### src/rtl/spi_flash_reader.sv
// SPI mode-0 master that issues a flash READ (0x03) and packs the returned
// bytes little-endian into 32-bit words written through the DRAM write port.
module spi_flash_reader #(
    parameter int CLK_DIV = 4,
    parameter int CS_HOLD = 8
) (
    input  logic        clk,
    input  logic        reset,
    input  logic        start,
    input  logic [23:0] flash_addr,
    input  logic [23:0] byte_count,
    input  logic [23:0] dram_base,
    output logic        busy,
    output logic        done,
    output logic        spi_cs,
    output logic        spi_clk,
    output logic        spi_si,
    input  logic        spi_so,
    output logic        dram_req,
    output logic [23:0] dram_addr,
    output logic        dram_we,
    output logic [31:0] dram_odata,
    input  logic        dram_ack
);
    localparam int DIV_W = (CLK_DIV > 1) ? $clog2(CLK_DIV) : 1;
    localparam int GAP_W = (CS_HOLD > 1) ? $clog2(CS_HOLD) : 1;
    localparam logic [DIV_W-1:0] DIV_LAST = DIV_W'(CLK_DIV - 1);
    localparam logic [GAP_W-1:0] GAP_LAST = GAP_W'(CS_HOLD - 1);

    typedef enum logic [2:0] {IDLE, CMD, DATA, WR_WAIT, CS_GAP} state_t;

    state_t            state;
    logic [DIV_W-1:0]  div_cnt;
    logic [GAP_W-1:0]  gap_cnt;
    logic [4:0]        bit_cnt;
    logic [30:0]       cmd_sr;
    logic [7:0]        byte_sr;
    logic [31:0]       word_data;
    logic [31:0]       packed_word;
    logic [1:0]        byte_in_word;
    logic [23:0]       bytes_left;
    logic [23:0]       base_q;
    logic [21:0]       word_index;
    logic              phase_end;

    // Current word with the byte just completed dropped into its lane.
    always_comb begin
        packed_word = word_data;
        packed_word[{byte_in_word, 3'b000} +: 8] = byte_sr;
    end

    assign phase_end = (div_cnt == DIV_LAST);

    always_ff @(posedge clk or negedge reset) begin
        if (!reset) begin
            state        <= IDLE;
            busy         <= 1'b0;
            done         <= 1'b0;
            spi_cs       <= 1'b1;
            spi_clk      <= 1'b0;
            spi_si       <= 1'b0;
            dram_req     <= 1'b0;
            dram_we      <= 1'b0;
            dram_addr    <= '0;
            dram_odata   <= '0;
            div_cnt      <= '0;
            gap_cnt      <= '0;
            bit_cnt      <= '0;
            cmd_sr       <= '0;
            byte_sr      <= '0;
            word_data    <= '0;
            byte_in_word <= '0;
            bytes_left   <= '0;
            base_q       <= '0;
            word_index   <= '0;
        end else begin
            done <= 1'b0;
            case (state)
                IDLE: begin
                    if (start) begin
                        // Command MSB (bit 7 of 0x03) goes out immediately; the rest waits in cmd_sr.
                        cmd_sr       <= {7'h03, flash_addr};
                        bytes_left   <= byte_count;
                        base_q       <= dram_base;
                        word_index   <= '0;
                        word_data    <= '0;
                        byte_in_word <= '0;
                        bit_cnt      <= '0;
                        div_cnt      <= '0;
                        if (byte_count == 24'd0) begin
                            done <= 1'b1;
                        end else begin
                            busy   <= 1'b1;
                            spi_cs <= 1'b0;
                            spi_si <= 1'b0;
                            state  <= CMD;
                        end
                    end
                end

                CMD, DATA: begin
                    if (!phase_end) begin
                        div_cnt <= div_cnt + DIV_W'(1);
                    end else begin
                        div_cnt <= '0;
                        if (!spi_clk) begin
                            spi_clk <= 1'b1;
                            if (state == DATA) begin
                                byte_sr <= {byte_sr[6:0], spi_so};
                            end
                        end else begin
                            spi_clk <= 1'b0;
                            bit_cnt <= bit_cnt + 5'd1;
                            if (state == CMD) begin
                                spi_si <= cmd_sr[30];
                                cmd_sr <= {cmd_sr[29:0], 1'b0};
                                if (bit_cnt == 5'd31) begin
                                    state   <= DATA;
                                    bit_cnt <= '0;
                                    spi_si  <= 1'b0;
                                end
                            end else if (bit_cnt[2:0] == 3'd7) begin
                                bit_cnt    <= '0;
                                bytes_left <= bytes_left - 24'd1;
                                if (byte_in_word == 2'd3 || bytes_left == 24'd1) begin
                                    dram_req     <= 1'b1;
                                    dram_we      <= 1'b1;
                                    dram_addr    <= base_q + {2'b00, word_index};
                                    dram_odata   <= packed_word;
                                    word_data    <= '0;
                                    byte_in_word <= '0;
                                    state        <= WR_WAIT;
                                end else begin
                                    word_data    <= packed_word;
                                    byte_in_word <= byte_in_word + 2'd1;
                                end
                            end
                        end
                    end
                end

                WR_WAIT: begin
                    if (dram_ack) begin
                        dram_req   <= 1'b0;
                        dram_we    <= 1'b0;
                        word_index <= word_index + 22'd1;
                        div_cnt    <= '0;
                        if (bytes_left != 24'd0) begin
                            state <= DATA;
                        end else begin
                            state   <= CS_GAP;
                            spi_cs  <= 1'b1;
                            gap_cnt <= '0;
                        end
                    end
                end

                CS_GAP: begin
                    if (gap_cnt == GAP_LAST) begin
                        done  <= 1'b1;
                        busy  <= 1'b0;
                        state <= IDLE;
                    end else begin
                        gap_cnt <= gap_cnt + GAP_W'(1);
                    end
                end

                default: state <= IDLE;
            endcase
        end
    end
endmodule
### config.mk
export PLATFORM = asap7
export DESIGN_NAME = spi_flash_reader
export DESIGN_NICKNAME = d
export VERILOG_FILES = /design/src/rtl/spi_flash_reader.sv
export SDC_FILE = /design/constraint.sdc
export NUM_CORES = 1
export LEC_CHECK = 0
export BUFFER_PORTS_ARGS = -buffer_cell BUFx2_ASAP7_75t_R
export CORE_AREA = 2 2 23.3 18.2
export CORNER = BC
export DETAILED_ROUTE_END_ITERATION = 8
export DIE_AREA = 0 0 25.3 20.2
export PLACE_DENSITY = 0.87
export REMOVE_ABC_BUFFERS = 1
export SYNTH_ARGS = -nofsm -noshare
export SYNTH_HDL_FRONTEND = slang
export SYNTH_SLANG_ARGS = --single-unit
### constraint.sdc
# times in ps, capacitances in fF
create_clock -name clk -period 900 [get_ports clk]
set_clock_uncertainty 20 [all_clocks]
set_input_delay 45 -clock clk [delete_from_list [all_inputs] [get_ports clk]]
set_output_delay 45 -clock clk [all_outputs]
set_load 1 [all_outputs]
==> results.sh <==
export IMPL_r2r_start="state[2]"
export IMPL_ir_worst_vdd_mv=1.437
export IMPL_root_buffer="BUFx4"
export IMPL_synth_cell_types=41
export IMPL_synth_area_leader_cell="DFFASRHQNx1"
export IMPL_ff_latch_area_um2=82.64
export IMPL_crit_family="simple AND/OR/NAND/NOR gates"
export IMPL_drc_errors=0
export IMPL_hp_start="byte_count[1]"
export IMPL_synth_seq_area_share_pct=44.87
export IMPL_cts_tree="done"
export IMPL_die_area_um2=511.1
export IMPL_cp_arrival_ps=486
export IMPL_hp_class="in2reg"
export IMPL_numCtsBuffers=25
export IMPL_tns_ps=0
export IMPL_hold_path_endpoint="bytes_left[1]"
export IMPL_synth_common_cells="218 x DFFASRHQNx1, 127 x AO21x1, 97 x INVx1, 85 x BUFx2"
export IMPL_drt_m2_wl_mm=1.408
export IMPL_rsz0062_at_grt="no"
export IMPL_grt_first_pass_wirelength_mm=6.583
export IMPL_r2r_end="word_data[10]"
export IMPL_first_global_vias=12700
export IMPL_crit_buf_inv=0
export IMPL_power_leakage_nw=133.6
export IMPL_slowest_stage="AO221x1"
export IMPL_drive_gt1_share_pct=39.01
export IMPL_ff2ff_path_depth=6
export IMPL_ctsLongestPathBuffers=3
export IMPL_clock_fmax_mhz=2247
export IMPL_nFillCells=1522
export IMPL_netlist_instances=1245
export IMPL_insertion_delay_ps=73
export IMPL_post_route_period_util_pct=49.44
export IMPL_cts_sinks=218
export IMPL_synthArstFlopShare_pct=100.0
export IMPL_dp_hpwl_mm=2.830
export IMPL_hold_slack_ps=3.640
export IMPL_synthTopCellsByArea="DFFASRHQNx1 45%, AO21x1 6.0%, AOI21x1 4.4%"
export IMPL_die_h_um=20.20
export IMPL_crit_fanout=31
export IMPL_cts_setup_buffers=0
export IMPL_core_area_um2=338.1
export IMPL_avgViaCountPerCell=7.433
export IMPL_layout_nets=1835
export IMPL_yosysTopAreaCellShare_pct=44.87
export IMPL_h_tree_depth=1
export IMPL_rrSetupSlack_ps=455
export IMPL_die_x_um=25.30
export IMPL_wirelength_mm=4.202
export IMPL_ioPinCount=140
export IMPL_track_usage_pct=9.598
export IMPL_initial_utilization_pct=54.48
export IMPL_min_path_cells=6
export IMPL_wl_m3_mm=2.063
export IMPL_required_ps=941
export IMPL_multi_input_area_um2=90.15
export IMPL_hold_viol_final=0
export IMPL_drt_iter0_drc=365
export IMPL_grt_max_degree=124
export IMPL_slowest_delay_ps=106
export IMPL_synthesis_area_um2=184.2
export IMPL_io_buffers=139
export IMPL_wl_m4_um=581
export IMPL_ys_flop_type="DFFASRHQNx1"
export IMPL_drt_antenna_violating_nets=0
export IMPL_run_status="complete, no violations"
export IMPL_rows=59
export IMPL_slew_headroom_pct=23.47
export IMPL_grt_ovfl_total=0
export IMPL_criticalPathCategory="reg2reg"
export IMPL_crit_path_end_kind="flop"
export IMPL_drtPass1Iterations=4
export IMPL_clk_pin_slew_ps=12
export IMPL_avgSynthCellArea_um2=0.1479
export IMPL_syn_to_final_growth_pct=21.48
export IMPL_drv_slew=0
export IMPL_yosys_warnings=1
export IMPL_vias=14060
export IMPL_max_cap_viol_count=0
export IMPL_place_congestion=0.5748
export IMPL_setup_viol=0
export IMPL_path_cells="AND3x1 > NAND2x1 > AO221x1 > OR3x1 > OA21x2 > OAI22x1"
export IMPL_timing_final_crit_period_ps=445.0
export IMPL_num_antenna_cells=0
export IMPL_worst_pin_slew_ps=244.9
export IMPL_synth_seq_cells=218
export IMPL_wl_per_cell_um=2.221
export IMPL_cellPowerDensity_nw_per_um2=3069
export IMPL_synth_most_common_cell="DFFASRHQNx1"
export IMPL_critical_path_startpoint_type="flop"
==> worst reg2reg max path: stages, from the launching register on <==
cell and delay (ps):
DFFASRHQNx1 82, AND3x1 45, NAND2x1 88, AO221x1 110, OR3x1 37, OA21x2 37, OAI22x1 16
==> routing by layer <==
layer / vias to the layer above / GRT usage (%) / share of wire [%]
M3: 1195 / 19.42 / 49
M7: - / 0 / 0
M4: 156 / 2.826 / 14
M1: 5107 / - / -
M6: 0 / 0 / 0
M5: 0 / 1.933 / 3.6
M2: 7606 / 22.75 / 34
==> metrics by stage <==
stage	total power [mW]	area (um2)	worst slack [ps]	util, %	cells
after detailed placement	0.3405	200.6	473.8	59.33	1629
after floorplan	0.3200	186.5	437.4	-	1368
final	0.6867	223.7	455.0	66.18	1892
after CTS	0.6857	223.7	468.4	66.16	1891
after global routing	0.7034	223.7	448.0	66.18	1892
after global placement	0.3399	200.6	480.0	59.33	1629
==> logic make-up (layout without fill, tap and decap cells) <==
kind of cell               after synthesis  in the layout  share of synthesized area (%)
AOI/OAI and AO/OA                      399            399                          24.75
other                                    1            218                        0.02375
and+or+nand+nor                        362            362                          17.94
xor gates and xnor gates                58             58                          5.051
buffers and inverters                  191            503                          6.191
DFF                                    218            218                          44.87
adders and majority gates               16             16                          1.180
==> report_power, final <==
part / leakage (nW) / internal [mW] / switching, mW
registers: 25.6 / 0.269 / 0.00766
clock network: 6.24 / 0.202 / 0.133
logic: 102 / 0.0384 / 0.0368
total: 134 / 0.509 / 0.177
==> placed cells by master (no fill, tap or decap), types with 8 or more instances in the layout <==
cell type / Yosys / layout
BUFx2: 85 / 361
AND3x1: 62 / 62
AOI21x1: 70 / 70
OR5x1: 11 / 11
AOI211x1: 19 / 19
TIEHIx1: 1 / 218
OA21x2: 64 / 64
AO22x1: 8 / 8
MAJx2: 15 / 15
XNOR2x2: 29 / 29
XOR2x2: 29 / 29
OR2x2: 30 / 30
BUFx8: 0 / 30
AND4x1: 16 / 16
OR3x1: 29 / 29
NOR2x1: 47 / 47
NAND2x1: 71 / 70
AO21x1: 127 / 127
OAI21x1: 19 / 19
DFFASRHQNx1: 218 / 218
AND2x2: 71 / 71
INVx1: 97 / 97
OA211x2: 30 / 30
OAI22x1: 35 / 35
OR4x1: 13 / 13
==> sequential cells by signal (all words and copies together) (netlist names) <==
register / cells
dram_odata: 32
word_data: 32
cmd_sr: 31
base_q: 24
bytes_left: 24
dram_addr: 24
word_index: 22
byte_sr: 8
bit_cnt: 5
gap_cnt: 3
state: 3
byte_in_word: 2
div_cnt: 2
busy: 1
done: 1
dram_we: 1
spi_clk: 1
spi_cs: 1
spi_si: 1
==> how the worst max path moves through the flow <==
stage	to	slack [ps]	start	depth (start not counted)
after detailed placement	word_data[3]	474	state[2]	6
after CTS	word_data[12]	468	state[2]	6
after global routing	word_data[12]	448	state[2]	6
after floorplan	cmd_sr[0]	437	state[1]	5
after global placement	word_data[2]	480	state[2]	6
final	word_data[10]	455	state[2]	6
==> timing repair <==
item | 4_1_cts | 5_1_grt
hold endpoints to repair | 150 | 2
hold buffers | 218 | 1
resized for setup | 0 | 0
==> layout make-up <==
class	count	area share (%)
clock buffer	42	3.135
clock inverter	2	0.07820
inverter	97	1.896
multi-input combinational	835	40.29
sequential	218	36.94
tap	118	1.538
tie	218	4.262
timing repair buffer	362	11.86
Note: power is estimated with default switching activity, not from simulation.
